--- src/rtl/ysyx_22040386_regfile_sb_if.sv ---
// Writeback-to-regfile and decode-to-regfile signal bundle.
// The pipeline drives the master side; the register file is the slave.
interface ysyx_22040386_regfile_sb_if;
   logic        i_WB_RegWrite;
   logic [4:0]  i_WB_reg_wr_addr;
   logic [63:0] i_WB_reg_wr_data;
   logic [4:0]  i_ID_rs1_addr;
   logic [4:0]  i_ID_rs2_addr;
   logic [63:0] o_ID_rs1_data;
   logic [63:0] o_ID_rs2_data;
   logic        o_ID_rs1_busy;
   logic        o_ID_rs2_busy;
   logic        i_ID_issue_valid;
   logic [4:0]  i_ID_issue_rd;
   logic        o_ID_sb_full;
   logic        i_flush;
   logic [63:0] o_a0;

   modport master (
      output i_WB_RegWrite, i_WB_reg_wr_addr, i_WB_reg_wr_data,
      output i_ID_rs1_addr, i_ID_rs2_addr,
      output i_ID_issue_valid, i_ID_issue_rd, i_flush,
      input  o_ID_rs1_data, o_ID_rs2_data,
      input  o_ID_rs1_busy, o_ID_rs2_busy,
      input  o_ID_sb_full, o_a0
   );

   modport slave (
      input  i_WB_RegWrite, i_WB_reg_wr_addr, i_WB_reg_wr_data,
      input  i_ID_rs1_addr, i_ID_rs2_addr,
      input  i_ID_issue_valid, i_ID_issue_rd, i_flush,
      output o_ID_rs1_data, o_ID_rs2_data,
      output o_ID_rs1_busy, o_ID_rs2_busy,
      output o_ID_sb_full, o_a0
   );
endinterface

--- src/rtl/ysyx_22040386_regfile_sb.sv ---
// Integer register file (x1..x31) with writeback bypass and a
// per-register pending-write counter for RAW hazard detection.
module ysyx_22040386_regfile_sb #(
   parameter int PEND_W = 2
) (
   input logic                         clk,
   input logic                         rst_n,
   ysyx_22040386_regfile_sb_if.slave   bus
);
   localparam logic [PEND_W-1:0] PMAX = '1;
   localparam logic [PEND_W-1:0] PONE = PEND_W'(1);

   logic [63:0]       regs [1:31];
   logic [PEND_W-1:0] pend [1:31];

   logic              wr;
   logic [4:0]        wa;
   logic [PEND_W-1:0] p1, p2, pi;
   logic              issue_ok;
   logic [31:1]       inc, dec;

   assign wa = bus.i_WB_reg_wr_addr;
   assign wr = bus.i_WB_RegWrite && (wa != 5'd0);

   always_comb begin
      p1 = '0;
      p2 = '0;
      pi = '0;
      if (bus.i_ID_rs1_addr != 5'd0) p1 = pend[bus.i_ID_rs1_addr];
      if (bus.i_ID_rs2_addr != 5'd0) p2 = pend[bus.i_ID_rs2_addr];
      if (bus.i_ID_issue_rd != 5'd0) pi = pend[bus.i_ID_issue_rd];
   end

   always_comb begin
      bus.o_ID_rs1_data = 64'd0;
      bus.o_ID_rs2_data = 64'd0;
      if (bus.i_ID_rs1_addr != 5'd0) begin
         if (wr && wa == bus.i_ID_rs1_addr)
            bus.o_ID_rs1_data = bus.i_WB_reg_wr_data;
         else
            bus.o_ID_rs1_data = regs[bus.i_ID_rs1_addr];
      end
      if (bus.i_ID_rs2_addr != 5'd0) begin
         if (wr && wa == bus.i_ID_rs2_addr)
            bus.o_ID_rs2_data = bus.i_WB_reg_wr_data;
         else
            bus.o_ID_rs2_data = regs[bus.i_ID_rs2_addr];
      end
   end

   // The last outstanding write landing this cycle is covered by bypass.
   assign bus.o_ID_rs1_busy = (p1 != '0) &&
      !(wr && wa == bus.i_ID_rs1_addr && p1 == PONE);
   assign bus.o_ID_rs2_busy = (p2 != '0) &&
      !(wr && wa == bus.i_ID_rs2_addr && p2 == PONE);

   assign bus.o_ID_sb_full = bus.i_ID_issue_valid &&
      (bus.i_ID_issue_rd != 5'd0) && (pi == PMAX);
   assign issue_ok = bus.i_ID_issue_valid &&
      (bus.i_ID_issue_rd != 5'd0) && !bus.o_ID_sb_full;
   assign bus.o_a0 = regs[10];

   always_comb begin
      inc = '0;
      dec = '0;
      for (int r = 1; r < 32; r++) begin
         inc[r] = issue_ok && (bus.i_ID_issue_rd == 5'(r));
         dec[r] = wr && (wa == 5'(r)) && (pend[r] != '0);
      end
   end

   always_ff @(posedge clk or negedge rst_n) begin
      if (!rst_n) begin
         for (int r = 1; r < 32; r++) regs[r] <= 64'd0;
      end else if (wr) begin
         regs[wa] <= bus.i_WB_reg_wr_data;
      end
   end

   always_ff @(posedge clk or negedge rst_n) begin
      if (!rst_n) begin
         for (int r = 1; r < 32; r++) pend[r] <= '0;
      end else begin
         for (int r = 1; r < 32; r++) begin
            if (bus.i_flush)
               pend[r] <= '0;
            else if (inc[r] && !dec[r])
               pend[r] <= pend[r] + PONE;
            else if (dec[r] && !inc[r])
               pend[r] <= pend[r] - PONE;
         end
      end
   end
endmodule

--- src/flat_wrapper.sv ---
// flat-port wrapper written by rule: the top's interface ports become plain ports
module ysyx_22040386_regfile_sb_flat 
#(
   parameter int PEND_W = 2
)
  (clk, rst_n, bus_i_WB_RegWrite, bus_i_WB_reg_wr_addr, bus_i_WB_reg_wr_data, bus_i_ID_rs1_addr, bus_i_ID_rs2_addr, bus_i_ID_issue_valid, bus_i_ID_issue_rd, bus_i_flush, bus_o_ID_rs1_data, bus_o_ID_rs2_data, bus_o_ID_rs1_busy, bus_o_ID_rs2_busy, bus_o_ID_sb_full, bus_o_a0);
  ysyx_22040386_regfile_sb_if bus_i ();
  input logic clk;
  input logic rst_n;
  input wire logic [$bits(bus_i.i_WB_RegWrite)-1:0] bus_i_WB_RegWrite;
  input wire logic [$bits(bus_i.i_WB_reg_wr_addr)-1:0] bus_i_WB_reg_wr_addr;
  input wire logic [$bits(bus_i.i_WB_reg_wr_data)-1:0] bus_i_WB_reg_wr_data;
  input wire logic [$bits(bus_i.i_ID_rs1_addr)-1:0] bus_i_ID_rs1_addr;
  input wire logic [$bits(bus_i.i_ID_rs2_addr)-1:0] bus_i_ID_rs2_addr;
  input wire logic [$bits(bus_i.i_ID_issue_valid)-1:0] bus_i_ID_issue_valid;
  input wire logic [$bits(bus_i.i_ID_issue_rd)-1:0] bus_i_ID_issue_rd;
  input wire logic [$bits(bus_i.i_flush)-1:0] bus_i_flush;
  output wire logic [$bits(bus_i.o_ID_rs1_data)-1:0] bus_o_ID_rs1_data;
  output wire logic [$bits(bus_i.o_ID_rs2_data)-1:0] bus_o_ID_rs2_data;
  output wire logic [$bits(bus_i.o_ID_rs1_busy)-1:0] bus_o_ID_rs1_busy;
  output wire logic [$bits(bus_i.o_ID_rs2_busy)-1:0] bus_o_ID_rs2_busy;
  output wire logic [$bits(bus_i.o_ID_sb_full)-1:0] bus_o_ID_sb_full;
  output wire logic [$bits(bus_i.o_a0)-1:0] bus_o_a0;
  assign bus_i.i_WB_RegWrite = bus_i_WB_RegWrite;
  assign bus_i.i_WB_reg_wr_addr = bus_i_WB_reg_wr_addr;
  assign bus_i.i_WB_reg_wr_data = bus_i_WB_reg_wr_data;
  assign bus_i.i_ID_rs1_addr = bus_i_ID_rs1_addr;
  assign bus_i.i_ID_rs2_addr = bus_i_ID_rs2_addr;
  assign bus_i.i_ID_issue_valid = bus_i_ID_issue_valid;
  assign bus_i.i_ID_issue_rd = bus_i_ID_issue_rd;
  assign bus_i.i_flush = bus_i_flush;
  assign bus_o_ID_rs1_data = bus_i.o_ID_rs1_data;
  assign bus_o_ID_rs2_data = bus_i.o_ID_rs2_data;
  assign bus_o_ID_rs1_busy = bus_i.o_ID_rs1_busy;
  assign bus_o_ID_rs2_busy = bus_i.o_ID_rs2_busy;
  assign bus_o_ID_sb_full = bus_i.o_ID_sb_full;
  assign bus_o_a0 = bus_i.o_a0;
  ysyx_22040386_regfile_sb #(.PEND_W(PEND_W)) u_core (.clk(clk), .rst_n(rst_n), .bus(bus_i));
endmodule
--- config.mk ---
export PLATFORM = asap7
export DESIGN_NAME = ysyx_22040386_regfile_sb_flat
export DESIGN_NICKNAME = d
export VERILOG_FILES = /design/src/rtl/ysyx_22040386_regfile_sb_if.sv /design/src/rtl/ysyx_22040386_regfile_sb.sv /design/src/flat_wrapper.sv
export SDC_FILE = /design/constraint.sdc
export NUM_CORES = 2
export LEC_CHECK = 0
export BUFFER_PORTS_ARGS = -buffer_cell BUFx4_ASAP7_75t_R
export CAP_MARGIN = 15
export CORE_ASPECT_RATIO = 0.6
export CORE_MARGIN = 0.75
export CORE_UTILIZATION = 59
export CORNER = BC
export CTS_BUF_LIST = BUFx8_ASAP7_75t_R
export DETAILED_ROUTE_END_ITERATION = 10
export GPL_TIMING_DRIVEN = 0
export MAX_ROUTING_LAYER = M5
export PLACE_DENSITY = 0.92
export SLEW_MARGIN = 20
export SYNTH_ARGS = -nofsm -noshare
export SYNTH_HDL_FRONTEND = slang
export SYNTH_SLANG_ARGS = --single-unit
--- constraint.sdc ---
# times in ps, capacitances in fF
create_clock -name clk -period 330 [get_ports clk]
set_input_delay 66 -clock clk [delete_from_list [all_inputs] [get_ports clk]]
set_output_delay 66 -clock clk [all_outputs]
set_load 10 [all_outputs]
==> flow_summary.rst <==
.. list-table::
   :header-rows: 1

   * - Metric
     - Value
   * - Port buffer count
     - approximately 270
   * - Number of distinct library cell variants in the gate-level netlist after synthesis
     - 38
   * - Post-Route Skew
     - 8.16 ps
   * - Core Region
     - around 3300 sq um
   * - Clock Sinks
     - 2046
   * - Layer carrying the most global-route usage
     - M2
   * - DRC marker count from the first detailed-route iteration
     - 10500
   * - Overall Power
     - 31700 uW
   * - Fin crit share
     - 139%
   * - Final Max Tran Viols
     - 166
   * - Required time at the endpoint of the critical path
     - 264 ps
   * - Via-per-instance ratio
     - 10.4
   * - Max Freq
     - 2170 MHz
   * - Site Rows
     - ~160
   * - Violations in the final reports
     - max-slew violations, negative setup slack
   * - Fraction of final layout cells with drive strength greater than 1
     - 33.6%
   * - Number of CTS-inserted buffers
     - 217
   * - Root cell of the clock tree
     - BUFx8
   * - Clock period minus final worst setup slack
     - between 400 and 500 ps
   * - Dpl ws
     - -241 ps
   * - Htree depth
     - 4
   * - Arrival time at the worst endpoint
     - between 300 and 400 ps
   * - Clock share of power
     - 23.5%
   * - Number of antenna diodes
     - 0
   * - Clock transition at path regs
     - about 15 ps
   * - Final weighted congestion in routability-driven placement
     - between 0.8 and 0.9
   * - Cell Int Power
     - 20200 uW
   * - Clock network latency to the later pin of the worst-skew pair
     - 121 ps
   * - Die Span Y
     - 46.0 um
   * - Post-Syn Instances
     - 15200
   * - First-pass GRT wire length
     - 110000 um
   * - # IOs
     - 284
   * - Power share of the combinational group
     - between 30% and 40%
   * - RSZ-0062 raised after global routing
     - yes
   * - Post-route DRC violation count
     - 0
   * - Seq cells post-synth
     - about 2000
   * - Die Wd
     - 75.7 um
   * - Final net count
     - about 18000
   * - Static Leak
     - about 1.2 uW
   * - Half-perimeter wire length after placement
     - just over 60000 um
   * - Average cell area after synthesis
     - 0.128 sq um
   * - Grt ovf
     - 0
   * - Remaining antenna violation count
     - 0
   * - Share of flip-flops with an asynchronous set or reset after synthesis
     - 100%
   * - Synth warnings
     - 1
   * - Starting density of the core
     - around three fifths
   * - Crit Path Max Fanout
     - 7
   * - Sequential share of power
     - 39.5%
   * - Rel. slew slack
     - -34.9%
   * - Worst IR Drop VDD
     - 5.97 mV
   * - Global routing usage on M3
     - 44.0%
   * - Net Sw Frac
     - between 30% and 40%
   * - Layout filler cell count
     - 14400
   * - First-pass detailed-route iteration total
     - 10
   * - Area growth from synthesis to final layout
     - 14.9%
   * - Worst hold slack
     - 1.31 ps
   * - Clock tree buffer depth
     - 4
   * - PnR worst setup slack
     - -130 ps
   * - Netlist Area Pre-Place
     - 1950 sq um
   * - Area of the die
     - 3480 sq um
   * - Type of origin of the critical path
     - primary input
   * - Power density cells
     - roughly 14000 nW/um^2
   * - CTS tree
     - done
   * - M4 track demand over resource
     - 29.2%
   * - Portion of the post-synthesis area used by sequential elements
     - 39.8%
   * - Slew of the pin with the lowest slew margin
     - 432 ps
   * - Hold Violations, Final
     - 0
   * - Category of the most critical setup path
     - in -> out
   * - Total routing usage reported by global routing
     - between 30 and 40%
   * - Final setup viols
     - 445
   * - Average wire length per cell after detail routing
     - approximately 4.5 um
   * - Total length of routed wires
     - 84800 um
   * - M2 usage in global routing
     - 57.6%
   * - Outcome
     - finished with violations
   * - Net Sw Power
     - about 11000 uW
   * - Element type at the critical path end
     - output port
   * - Prevailing post-synth register cell
     - DFFASRHQNx1
   * - Kind of path behind the tightest hold check
     - in -> reg
   * - Number of global-route vias before repair
     - 149000
   * - Routed via count
     - ~200k
   * - Pin count of the biggest net entering global routing
     - 143
   * - Max-capacitance violation count
     - 0
-- critical path, cell delays in order --
cell and delay, ps:
BUFx12f 11, BUFx12f 12, BUFx12f 21, BUFx12f 22, BUFx12f 28, BUFx12f 17, OA211x2 37, AO21x1 17
OA211x2 23, OAI21x1 17, AO21x1 16, OA21x2 18, BUFx6f 17
-- power groups by stage --
| stage | sequential (uW) | combinational, uW | clock (uW) |
|---|---|---|---|
| 2_1_floorplan | 12400 | 8690 | 0 |
| 3_3_place_gp | 13200 | 10300 | 0 |
| 3_5_place_dp | 12600 | 10500 | 0 |
| 4_1_cts | 12400 | 11100 | 7140 |
| 5_1_grt | 12600 | 11800 | 7470 |
| 6_report | 12500 | 11700 | 7450 |
-- flip-flops by register name, summed over array words and instances, names as in the netlist --
signal           flops
u_core.regs       1920
u_core.pend         62
u_core.bus.o_a0     64
-- final timing paths --
kind | from | endpoint | slack [ps] | depth (start not counted)
min in group asynchronous | rst_n | u_core.regs[1325] | 3 | 4
worst max-delay path | bus_i_ID_rs1_addr[1] | bus_o_ID_rs1_data[48] | -130 | 13
max in group asynchronous | rst_n | u_core.regs[954] | -59 | 9
worst max register to register | u_core.pend[40] | u_core.pend[40] | 29 | 11
worst min register to register | u_core.pend[22] | u_core.pend[23] | 45 | 1
worst min-delay path | bus_i_WB_reg_wr_data[10] | u_core.regs[1610] | 1 | 4
-- area by class of cell --
cell class	count	area, sq um	share of cell area (%)
inverters	905	39.9	1.78
multi-input cells	10500	1010	45.1
well taps	494	14.4	0.644
flip-flops and latches	2046	776	34.7
repair buffers	770	99.0	4.43
clock buffers	269	47.1	2.10
clock inverters	108	5.54	0.248
plain buffers	1697	158	7.05
tie cells	2046	89.5	4.00
-- layout by cell type (no fill, tap or decap), types with 6 or more instances in the layout --
cell / count
INVx2: 36
XNOR2x2: 24
XOR2x2: 16
AND3x1: 627
AO21x1: 2930
NOR2x1: 1223
OR2x2: 266
BUFx6f: 311
OR3x1: 379
BUFx4: 148
BUFx4f: 84
NOR2x2: 6
AO221x1: 68
DFFASRHQNx1: 2046
NAND3x1: 10
NAND2x1: 1450
INVx1: 965
BUFx8: 281
BUFx3: 370
BUFx16f: 30
AO21x2: 73
AOI221x1: 10
OA211x2: 2015
BUFx12f: 142
AND4x1: 21
AND2x2: 652
AOI211x1: 9
NAND2x2: 18
TIEHIx1: 2046
BUFx2: 1354
OA21x2: 297
OAI21x1: 387
BUFx24: 13
-- repair_timing --
item	in CTS	in global routing
setup buffers	209	55
setup endpoints to repair	587	415
hold buffers	133	0
endpoints found under the hold margin	960	0
cloned	48	33
pin swaps	204	93
-- routing by layer --
metal  share of wire [%]  wire (um)
M4                    35      29500
M3                    38      32000
M7                     0          0
M6                     0          0
M5                   5.8       4940
M2                    22      18300
-- metrics by stage --
stage,util (%),setup TNS (ps),instance area (sq um),instances
after floorplan,-,-61.3,2050,17200
after global placement,63.6,-2824620,2090,18000
after detailed placement,63.8,-135791,2090,18000
after CTS,67.4,-9199,2210,18800
after global routing,68.1,-11935,2240,18800
final,68.1,-20528,2240,18800
-- cells in the mapped netlist (all sizes together), types with 9 or more instances --
library cell | n | area, sq um
AOI211 | 9 | 1.57
XOR2 | 17 | 2.74
AO21 | 3003 | 263
NOR2 | 1229 | 108
BUF | 1706 | 126
DFFASRHQN | 2046 | 776
OA21 | 297 | 30.3
INV | 905 | 39.6
AND2 | 657 | 57.6
AND3 | 630 | 55.2
AO221 | 68 | 9.91
OA211 | 2015 | 235
OR3 | 382 | 33.4
AOI221 | 10 | 2.04
NAND2 | 1468 | 129
XNOR2 | 24 | 3.85
AND4 | 21 | 2.14
OAI21 | 387 | 45.1
OR2 | 266 | 23.3
NAND3 | 10 | 1.60
-- cells by family after synthesis --
group                  Yosys count  synth area share [%]
buffers and inverters         2611                  8.53
XOR/XNOR                        41                 0.339
other                            1               0.00225
AO/OA/AOI/OAI                 5799                  30.2
AND/OR/NAND/NOR               4667                  21.1
flip-flops                    2046                  39.8
(Power assumes the default switching activity.)
